## config.mk

```make
export PLATFORM = ihp-sg13g2
export DESIGN_NAME = noc_xfer_engine
export DESIGN_NICKNAME = d
export VERILOG_FILES = /design/src/rtl/noc_xfer_engine.sv
export SDC_FILE = /design/constraint.sdc
export NUM_CORES = 1
export LEC_CHECK = 0
export ABC_AREA = 0
export ABC_CLOCK_PERIOD_IN_PS = 1100
export BUFFER_PORTS_ARGS = -buffer_cell sg13g2_buf_2
export CORE_UTILIZATION = 45
export CTS_CLUSTER_SIZE = 6
export DETAILED_ROUTE_END_ITERATION = 16
export PLACE_DENSITY = 0.78
export SLEW_MARGIN = 20
export SYNTH_ARGS = -nofsm -noshare
export SYNTH_HDL_FRONTEND = slang
export SYNTH_SLANG_ARGS = --single-unit
export TNS_END_PERCENT = 100
```

## constraint.sdc

```tcl
create_clock -name i_clk -period 1.1 [get_ports i_clk]
set_input_delay 0.11 -clock i_clk [delete_from_list [all_inputs] [get_ports i_clk]]
set_output_delay 0.11 -clock i_clk [all_outputs]
set_load 0.01 [all_outputs]
```

## src/rtl/noc_xfer_engine.sv

```systemverilog
// noc_xfer_engine: moves a burst of words from one port FIFO to another, one word per RD/CAP/WR pass.
// Optional stall watchdog is compiled in when NOC_XFER_TIMEOUT_EN is defined.
module noc_xfer_engine #(
  parameter int NPORTS  = 4,
  parameter int DW      = 8,
  parameter int IDXW    = 2,
  parameter int LENW    = 4,
  parameter int TIMEOUT = 255
) (
  input  logic                 i_clk,
  input  logic                 i_rst,
  input  logic                 i_req_valid,
  output logic                 o_req_ready,
  input  logic [IDXW-1:0]      i_req_src,
  input  logic [IDXW-1:0]      i_req_dest,
  input  logic [LENW-1:0]      i_req_len,
  output logic                 o_done,
  output logic                 o_err,
  output logic                 o_busy,
  input  logic [NPORTS-1:0]    i_fifo_empty,
  input  logic [NPORTS-1:0]    i_fifo_full,
  output logic [NPORTS-1:0]    o_fifo_rd_en,
  output logic [NPORTS-1:0]    o_fifo_wr_en,
  input  logic [NPORTS*DW-1:0] i_fifo_rd_data,
  output logic [DW-1:0]        o_fifo_wr_data
);

  localparam logic [2:0] S_IDLE   = 3'd0;
  localparam logic [2:0] S_ACCEPT = 3'd1;
  localparam logic [2:0] S_RD     = 3'd2;
  localparam logic [2:0] S_CAP    = 3'd3;
  localparam logic [2:0] S_WR     = 3'd4;
  localparam logic [2:0] S_DONE   = 3'd5;

  // One extra bit so an index equal to NPORTS is representable in the legality check.
  localparam logic [IDXW:0] LP_NPORTS = (IDXW+1)'(NPORTS);

  logic [2:0]        r_state;
  logic [IDXW-1:0]   r_src;
  logic [IDXW-1:0]   r_dest;
  logic [LENW-1:0]   r_rem;
  logic [DW-1:0]     r_hold;
  logic              r_done;
  logic              r_err;
  logic              r_busy;
  logic              r_ready;

  logic [NPORTS-1:0] w_src_sel;
  logic [NPORTS-1:0] w_dst_sel;
  logic              w_illegal;
  logic              w_rd_fire;
  logic              w_wr_fire;
  logic              w_timeout;

  // Port selects, request legality and the enable-fire conditions for the current state.
  always_comb begin
    w_src_sel = NPORTS'(1) << r_src;
    w_dst_sel = NPORTS'(1) << r_dest;
    w_illegal = ({1'b0, r_src} >= LP_NPORTS) || ({1'b0, r_dest} >= LP_NPORTS) ||
                (r_src == r_dest);
    w_rd_fire = (r_state == S_RD) && ((w_src_sel & ~i_fifo_empty) != {NPORTS{1'b0}});
    w_wr_fire = (r_state == S_WR) && ((w_dst_sel & ~i_fifo_full) != {NPORTS{1'b0}});
  end

`ifdef NOC_XFER_TIMEOUT_EN
  localparam int SW = (TIMEOUT > 1) ? $clog2(TIMEOUT + 1) : 1;

  logic [SW-1:0] r_stall;
  logic          w_waiting;

  // A wait cycle with the counter at TIMEOUT-1 is the TIMEOUT-th stalled cycle.
  always_comb begin
    w_waiting = ((r_state == S_RD) && !w_rd_fire) || ((r_state == S_WR) && !w_wr_fire);
    w_timeout = w_waiting && (r_stall == SW'(TIMEOUT - 1));
  end

  // Stall counter: counts consecutive wait cycles, cleared by any fire or other state.
  always_ff @(posedge i_clk) begin
    if (i_rst) begin
      r_stall <= {SW{1'b0}};
    end else if (w_waiting) begin
      r_stall <= r_stall + SW'(1);
    end else begin
      r_stall <= {SW{1'b0}};
    end
  end
`else
  assign w_timeout = 1'b0;
`endif

  // Enables are decoded from registered state so the flag seen in RD/WR gates them the same cycle.
  always_comb begin
    o_fifo_rd_en = w_rd_fire ? w_src_sel : {NPORTS{1'b0}};
    o_fifo_wr_en = w_wr_fire ? w_dst_sel : {NPORTS{1'b0}};
  end

  assign o_req_ready    = r_ready;
  assign o_busy         = r_busy;
  assign o_done         = r_done;
  assign o_err          = r_err;
  assign o_fifo_wr_data = r_hold;

  // Transfer FSM with its status registers; done/err are single-cycle pulses.
  always_ff @(posedge i_clk) begin
    if (i_rst) begin
      r_state <= S_IDLE;
      r_src   <= {IDXW{1'b0}};
      r_dest  <= {IDXW{1'b0}};
      r_rem   <= {LENW{1'b0}};
      r_hold  <= {DW{1'b0}};
      r_done  <= 1'b0;
      r_err   <= 1'b0;
      r_busy  <= 1'b0;
      r_ready <= 1'b1;
    end else begin
      r_done <= 1'b0;
      r_err  <= 1'b0;
      case (r_state)
        S_IDLE: begin
          if (i_req_valid) begin
            r_src   <= i_req_src;
            r_dest  <= i_req_dest;
            r_rem   <= i_req_len;
            r_ready <= 1'b0;
            r_busy  <= 1'b1;
            r_state <= S_ACCEPT;
          end else begin
            r_state <= S_IDLE;
          end
        end
        S_ACCEPT: begin
          if (w_illegal) begin
            r_done  <= 1'b1;
            r_err   <= 1'b1;
            r_state <= S_DONE;
          end else if (r_rem == {LENW{1'b0}}) begin
            r_done  <= 1'b1;
            r_state <= S_DONE;
          end else begin
            r_state <= S_RD;
          end
        end
        S_RD: begin
          if (w_timeout) begin
            r_done  <= 1'b1;
            r_err   <= 1'b1;
            r_state <= S_DONE;
          end else if (w_rd_fire) begin
            r_state <= S_CAP;
          end else begin
            r_state <= S_RD;
          end
        end
        S_CAP: begin
          r_hold  <= i_fifo_rd_data[int'(r_src)*DW +: DW];
          r_state <= S_WR;
        end
        S_WR: begin
          if (w_timeout) begin
            r_done  <= 1'b1;
            r_err   <= 1'b1;
            r_state <= S_DONE;
          end else if (w_wr_fire) begin
            r_rem <= r_rem - LENW'(1);
            if (r_rem == LENW'(1)) begin
              r_done  <= 1'b1;
              r_state <= S_DONE;
            end else begin
              r_state <= S_RD;
            end
          end else begin
            r_state <= S_WR;
          end
        end
        S_DONE: begin
          r_busy  <= 1'b0;
          r_ready <= 1'b1;
          r_state <= S_IDLE;
        end
        default: begin
          r_busy  <= 1'b0;
          r_ready <= 1'b1;
          r_state <= S_IDLE;
        end
      endcase
    end
  end

endmodule
```

==> run_results.csv, run 1 <==
group,metric,value,unit
routing,detailedRoute.firstIterationViolations,98,
synth,post_synth.cell_area_avg,16.6,um2
placement,hpwl,5280,um
clock_tree,clk_latency,0.19,ns
global_route,antenna_found_initial,0,
cells_and_area,layout.cells.most_common_list,"73 x sg13g2_buf_2, 30 x sg13g2_nand2_1, 23 x sg13g2_tiehi, 23 x sg13g2_buf_1, 21 x sg13g2_a21oi_1",
synth,ys_seq_area_frac,0.419,
clock_tree,cts-buffers-inserted,5,
die,die_x,112,um
placement,dp_cells,260,
sta,final.period_utilization,1.04,
routing,wl_per_cell,23.3,um
power_and_ir_drop,vdd.ir_drop.worst,11.2,mV
sta,period_needed,1.15,ns
cells_and_area,finish.instance_area,0.00376,mm2
routing,antenna_violating_nets_left,0,
die,ios,71,
routing,remaining_drc_errors,0,
die,core.rowCount,20,
worst_setup_path,endpoint_kind,"primary output",
clock_tree,worst_setup_hold_path_clk_slew,0.05,ns
global_route,grt_max_degree,9,
sta,setup_total_negative_slack,-0.0605,ns
power_and_ir_drop,power.share.sequential,0.496,
synth,yosys_register_bits,23,
sta,post-route-worst-setup-slack,-0.0453,ns
cells_and_area,final_cell_count_no_fill,277,
min_path,worst_hold_path_type,"in2reg",
synth,synth_cell_types,28,
cells_and_area,final_net_count,329,
sta,setup_viol,2,
cells_and_area,share_of_layout_cells_above_drive_strength_1,0.354,
routing,via_per_inst,5.47,
routing,vias,1514,
sta,finalMaxSlewViolations,0,
routing,drt_pass1_iterations,4,
sta,max-slew-margin-rel,0.910,
power_and_ir_drop,clock_network_fraction_of_design_power,0.116,
worst_setup_path,worst-setup-path-type,"reg2out",
sta,number_of_max_fanout_violations_in_the_final_report,0,
clock_tree,ctsLongestPathBuffers,2,
cells_and_area,mostFrequentLayoutCell,"sg13g2_buf_2",
power_and_ir_drop,p_int,0.00214,W
sta,grt_setup_unrepaired,"true",
die,floorplan.core_area,0.00581,mm2
power_and_ir_drop,cellPowerDensity,803,mW/mm2
synth,netlist_area,0.00269,mm2
placement,port_buffers,70,
power_and_ir_drop,power.share.switching,0.293,
synth,yosysWarningCount,1,
worst_setup_path,cp_data_arrival_time,1.04,ns
flow_run,maxCapViolations,0,
placement,dpl-instance-area,0.00353,mm2
sta,hold_violations,0,
outcome,violated_checks,"negative setup slack",
clock_tree,cts.htree.levels,2,
global_route,grt_pass1_wl,9630,um
sta,timing_worst_slew_pin_value,0.225,ns
worst_setup_path,startpoint_type,"flop",
routing,total_routed_wirelength,6440,um
global_route,first_global_vias,1527,
cells_and_area,area.growth.synth_to_final,40.0,%
sta,clock_skew,0.00483,ns
synth,post_synth_inst_count,162,
power_and_ir_drop,combinationalPowerShare,0.389,
clock_tree,tritoncts,"done",
cells_and_area,diodes,0,
die,initial_core_util,0.463,
die,die_area,0.0126,mm2
sta,fmax,0.873,GHz
clock_tree,cts_num_sinks,23,
power_and_ir_drop,switching_power,0.000887,W
outcome,status,"complete, but fails checks",
power_and_ir_drop,power_leakage,148,nW
global_route,grt_overflow_total,0,
worst_setup_path,cp_max_fo,4,
worst_setup_path,crit_required,0.99,ns
placement,gp_congestion,0.535,
global_route,global_route.usage.total,0.0693,
clock_tree,clk_root_buffer_cell,"sg13g2_buf_4",
clock_tree,cts_hold_buf,0,
die,die_height,112,um
die,well_tap_count,0,
layout make-up:
type                       count  area, um2
sequential                    23       1130
clock inverter                 1       5.44
clock buffer                   5       72.6
timing repair buffer          98        876
fill                         305       2040
tie                           23        167
inverter                       8       43.5
multi-input combinational    119       1470
sequential cells by signal (all words and copies together) (netlist names):
signal and count:
r_rem 4, r_src 2, r_state 3, r_dest 2, o_fifo_wr_data 8, o_req_ready 1, o_done 1, o_err 1
o_busy 1
cells by family after synthesis:
| group | Yosys count | share of synthesized area |
|---|---|---|
| AND/OR/NAND/NOR | 67 | 0.217 |
| XOR/XNOR | 3 | 0.0162 |
| multiplexers | 10 | 0.142 |
| other | 1 | 0.00270 |
| buffers and inverters | 19 | 0.0587 |
| AO/OA/AOI/OAI | 39 | 0.145 |
| flip-flops | 23 | 0.419 |
through the flow:
| step | power (W) | worst slack [ns] | hold slack, ns | util |
|---|---|---|---|---|
| 2_1_floorplan | 0.00228 | 0.0120 | 0.216 | - |
| 5_1_grt | 0.00319 | -0.116 | 0.0836 | 0.648 |
| 3_3_place_gp | 0.00255 | 0.113 | 0.283 | 0.608 |
| 6_report | 0.00302 | -0.0453 | 0.0904 | 0.648 |
| 3_5_place_dp | 0.00256 | 0.0730 | 0.288 | 0.608 |
| 4_1_cts | 0.00294 | -0.0334 | 0.0867 | 0.630 |
path summary, 6_finish.rpt:
| path | startpoint | to | slack, ns | depth (start not counted) |
|---|---|---|---|---|
| worst min-delay path | i_req_dest[0] | r_dest[0] | 0.09 | 3 |
| worst min register to register | o_busy | o_busy | 0.30 | 2 |
| worst max register to register | r_dest[1] | r_state[1] | 0.03 | 6 |
| worst max-delay path | r_dest[1] | o_fifo_wr_en[2] | -0.05 | 4 |
worst max-delay path, stage by stage (launching register included):
cell and delay (ns):
sg13g2_dfrbpq_2 0.20, sg13g2_mux4_1 0.23, sg13g2_or3_1 0.19, sg13g2_nor3_2 0.11
sg13g2_buf_2 0.12
timing repair:
item                       in CTS  in global routing
pin swaps                       1                  5
setup buffers                   4                  8
setup endpoints to repair       8                 11
resized for setup               5                 12
cells in the mapped netlist:
library cell / instances / area, um2
sg13g2_or4_1: 1 / 14.5
sg13g2_buf_1: 6 / 43.5
sg13g2_buf_2: 2 / 18.1
sg13g2_nand2b_1: 3 / 27.2
sg13g2_nor3_2: 1 / 16.3
sg13g2_nor4_2: 1 / 21.8
sg13g2_nor2_1: 4 / 29.0
sg13g2_mux4_1: 10 / 381
sg13g2_a221oi_1: 2 / 29.0
sg13g2_nand2_1: 32 / 232
sg13g2_a21o_1: 5 / 63.5
sg13g2_dfrbpq_1: 23 / 1130
sg13g2_or2_1: 3 / 27.2
sg13g2_nand2_2: 1 / 10.9
sg13g2_nor3_1: 10 / 90.7
sg13g2_o21ai_1: 7 / 63.5
sg13g2_nor2b_1: 1 / 9.07
sg13g2_a22oi_1: 4 / 43.4
sg13g2_a21oi_1: 21 / 191
sg13g2_buf_8: 1 / 23.6
sg13g2_xnor2_1: 3 / 43.5
sg13g2_inv_1: 8 / 43.5
sg13g2_and2_1: 3 / 27.2
sg13g2_tiehi: 1 / 7.26
sg13g2_nand3_1: 1 / 9.07
sg13g2_nor4_1: 5 / 54.4
sg13g2_or3_1: 1 / 12.7
sg13g2_buf_4: 2 / 29.0
metal layers:
metal | part of all wire | routed length [um] | global-route usage
Metal4 | 0.024 | 157 | 0
Metal5 | 0 | 0 | 0
Metal3 | 0.40 | 2610 | 0.102
Metal2 | 0.57 | 3680 | 0.187
power by group through the flow:
stage / clock (W) / combinational [W] / sequential [W]
after floorplan: 0 / 0.000796 / 0.00148
after global placement: 0 / 0.00105 / 0.00150
after detailed placement: 0 / 0.00106 / 0.00150
after CTS: 0.000361 / 0.00108 / 0.00149
after global routing: 0.000389 / 0.00128 / 0.00152
final: 0.000349 / 0.00118 / 0.00150
Note: power is estimated with default switching activity, not from simulation.
==> run 2, diff against run 1 <==
--- a/config.mk
+++ b/config.mk
@@ -5,13 +5,14 @@
 export SDC_FILE = /design/constraint.sdc
 export NUM_CORES = 1
 export LEC_CHECK = 0
-export ABC_AREA = 0
-export ABC_CLOCK_PERIOD_IN_PS = 1100
+export ABC_CLOCK_PERIOD_IN_PS = 1200
 export BUFFER_PORTS_ARGS = -buffer_cell sg13g2_buf_2
-export CORE_UTILIZATION = 45
+export CELL_PAD_IN_SITES_DETAIL_PLACEMENT = 1
+export CELL_PAD_IN_SITES_GLOBAL_PLACEMENT = 1
+export CORE_UTILIZATION = 38
 export CTS_CLUSTER_SIZE = 6
 export DETAILED_ROUTE_END_ITERATION = 16
-export PLACE_DENSITY = 0.78
+export PLACE_DENSITY_LB_ADDON = 0.1
 export SLEW_MARGIN = 20
 export SYNTH_ARGS = -nofsm -noshare
 export SYNTH_HDL_FRONTEND = slang
==> constraint.sdc (replaced) <==
create_clock -name i_clk -period 1.2 [get_ports i_clk]
set_input_delay 0.12 -clock i_clk [delete_from_list [all_inputs] [get_ports i_clk]]
set_output_delay 0.12 -clock i_clk [all_outputs]
set_load 0.01 [all_outputs]
==> run 2 against run 1 <==
Setup slack better by 0.091 ns. Via count decreased by 1.6%. Sequential power down 7%. Routed wire length grew 7.5%. The flow now finishes without violations. Hold slack better by 0.0039 ns. Clock skew shrank 0.0017 ns. Combinational power fell by 14%.
==> run_results.csv, run 2 (synthesized netlist as in run 1, its figures left out) <==
group,metric,value,unit
die,initial_core_util,0.406,
power_and_ir_drop,cellPowerDensity,749,mW/mm2
routing,remaining_drc_errors,0,
power_and_ir_drop,power_leakage,178,nW
clock_tree,ctsLongestPathBuffers,2,
die,die_height,119,um
global_route,global_route.usage.total,0.0680,
clock_tree,clk_root_buffer_cell,"sg13g2_buf_4",
sta,timing_worst_slew_pin_value,0.243,ns
worst_setup_path,crit_chain,"mux4_1, or3_2, nor3_2, buf_2",
sta,fin_hold_ws,0.0943,ns
sta,finalMaxSlewViolations,0,
routing,wl_per_cell,25.7,um
placement,dp_cells,260,
cells_and_area,mostFrequentLayoutCell,"sg13g2_buf_2",
worst_setup_path,crit_required,1.08,ns
worst_setup_path,cp_top_family,"simple AND/OR/NAND/NOR gates",
worst_setup_path,worst_path_max_delay_cell,"sg13g2_mux4_1",
placement,hpwl,5810,um
die,die_x,119,um
clock_tree,worst_setup_hold_path_clk_slew,0.05,ns
worst_setup_path,startpoint_type,"flop",
die,die_area,0.0142,mm2
clock_tree,cts_num_sinks,23,
sta,fmax,0.867,GHz
placement,gp_congestion,0.524,
sta,number_of_max_fanout_violations_in_the_final_report,0,
routing,vias,1490,
cells_and_area,layout.cells.most_common_list,"72 x sg13g2_buf_2, 32 x sg13g2_nand2_1, 23 x sg13g2_tiehi",
worst_setup_path,critical_path_buffer_and_inverter_count,1,
clock_tree,cts_hold_buf,0,
routing,detailedRoute.firstIterationViolations,71,
clock_tree,cts.htree.levels,2,
die,ios,71,
cells_and_area,final_net_count,321,
worst_setup_path,worst-setup-path-type,"reg2out",
outcome,status,"finished, final reports clean",
die,core.rowCount,21,
global_route,grt_max_degree,9,
sta,grt_setup_unrepaired,"true",
power_and_ir_drop,vdd.ir_drop.worst,7.39,mV
power_and_ir_drop,design_power,0.00273,W
global_route,antenna_found_initial,0,
cells_and_area,flip_flop_count_of_the_largest_register_after_layout,8,
die,well_tap_count,0,
global_route,first_global_vias,1686,
worst_setup_path,endpoint_kind,"primary output",
die,floorplan.core_area,0.00663,mm2
routing,total_routed_wirelength,6930,um
routing,antenna_violating_nets_left,0,
sta,setup_total_negative_slack,0,ns
sta,setup_viol,0,
cells_and_area,layout_filler_cell_count,483,
clock_tree,cts-buffers-inserted,5,
worst_setup_path,cp_max_fo,3,
placement,port_buffers,70,
cells_and_area,area.growth.synth_to_final,35.4,%
cells_and_area,final_cell_count_no_fill,269,
flow_run,maxCapViolations,0,
sta,clock_skew,0.00317,ns
clock_tree,clk_latency,0.19,ns
routing,via_per_inst,5.54,
clock_tree,tritoncts,"done",
sta,max-slew-margin-rel,0.903,
sta,final.period_utilization,0.962,
sta,period_needed,1.15,ns
worst_setup_path,cp_data_arrival_time,1.03,ns
min_path,worst_hold_path_type,"in2reg",
global_route,grt_overflow_total,0,
cells_and_area,share_of_layout_cells_above_drive_strength_1,0.349,
cells_and_area,finish.instance_area,0.00364,mm2
routing,drt_pass1_iterations,4,
sta,hold_violations,0,
global_route,grt_pass1_wl,10600,um
cells_and_area,diodes,0,
placement,dpl-instance-area,0.00349,mm2
worst_setup_path,timing.critical_path.slowest_cell_delay,0.24,ns
run 2: what timing repair did:
item                                   in CTS  in global routing
endpoints found under the hold margin       0                  0
setup endpoints to repair                   5                 10
setup buffers                               2                  1
resized for setup                           4                 12
pin swaps                                   1                  0
run 2: cell type report:
type	instances	area, um2	share of cell area
tie cells	23	167	0.0458
repair buffers	90	791	0.217
clock inverters	1	5.44	0.00149
flip-flops and latches	23	1140	0.312
multi-input cells	119	1420	0.391
inverters	8	47.2	0.0130
clock buffers	5	72.6	0.0199
run 2: metrics by stage:
step,setup slack [ns],utilization
floorplan,0.112,-
global placement,0.135,0.527
detailed placement,0.126,0.527
CTS,0.00647,0.543
global route,-0.0124,0.549
finish,0.0462,0.549
run 2: worst paths after layout:
kind	endpoint	cells after the start	startpoint	slack [ns]
min	r_dest[0]	3	i_req_dest[0]	0.09
max reg2reg	r_state[1]	5	r_dest[1]	0.07
max	o_fifo_wr_en[2]	4	r_dest[1]	0.05
min reg2reg	o_busy	2	o_busy	0.30
run 2: power by group:
part,internal [W],switching (W)
logic,0.000491,0.000525
registers,0.00127,0.000123
clock network,0.000156,0.000168
run 2: metal layers:
layer	part of all wire	vias to the layer above	track usage	routed length, um
Metal5	0.0042	-	0	29
Metal4	0.019	2	0	131
Metal3	0.40	24	0.106	2750
Metal2	0.58	664	0.175	4010
Metal1	-	800	-	-
run 2: worst reg2reg max path, stage by stage (launching register included):
cell and delay (ns):
sg13g2_dfrbpq_2 0.21, sg13g2_mux4_1 0.24, sg13g2_or3_2 0.22, sg13g2_buf_2 0.11
sg13g2_nor4_2 0.13, sg13g2_a21o_1 0.10
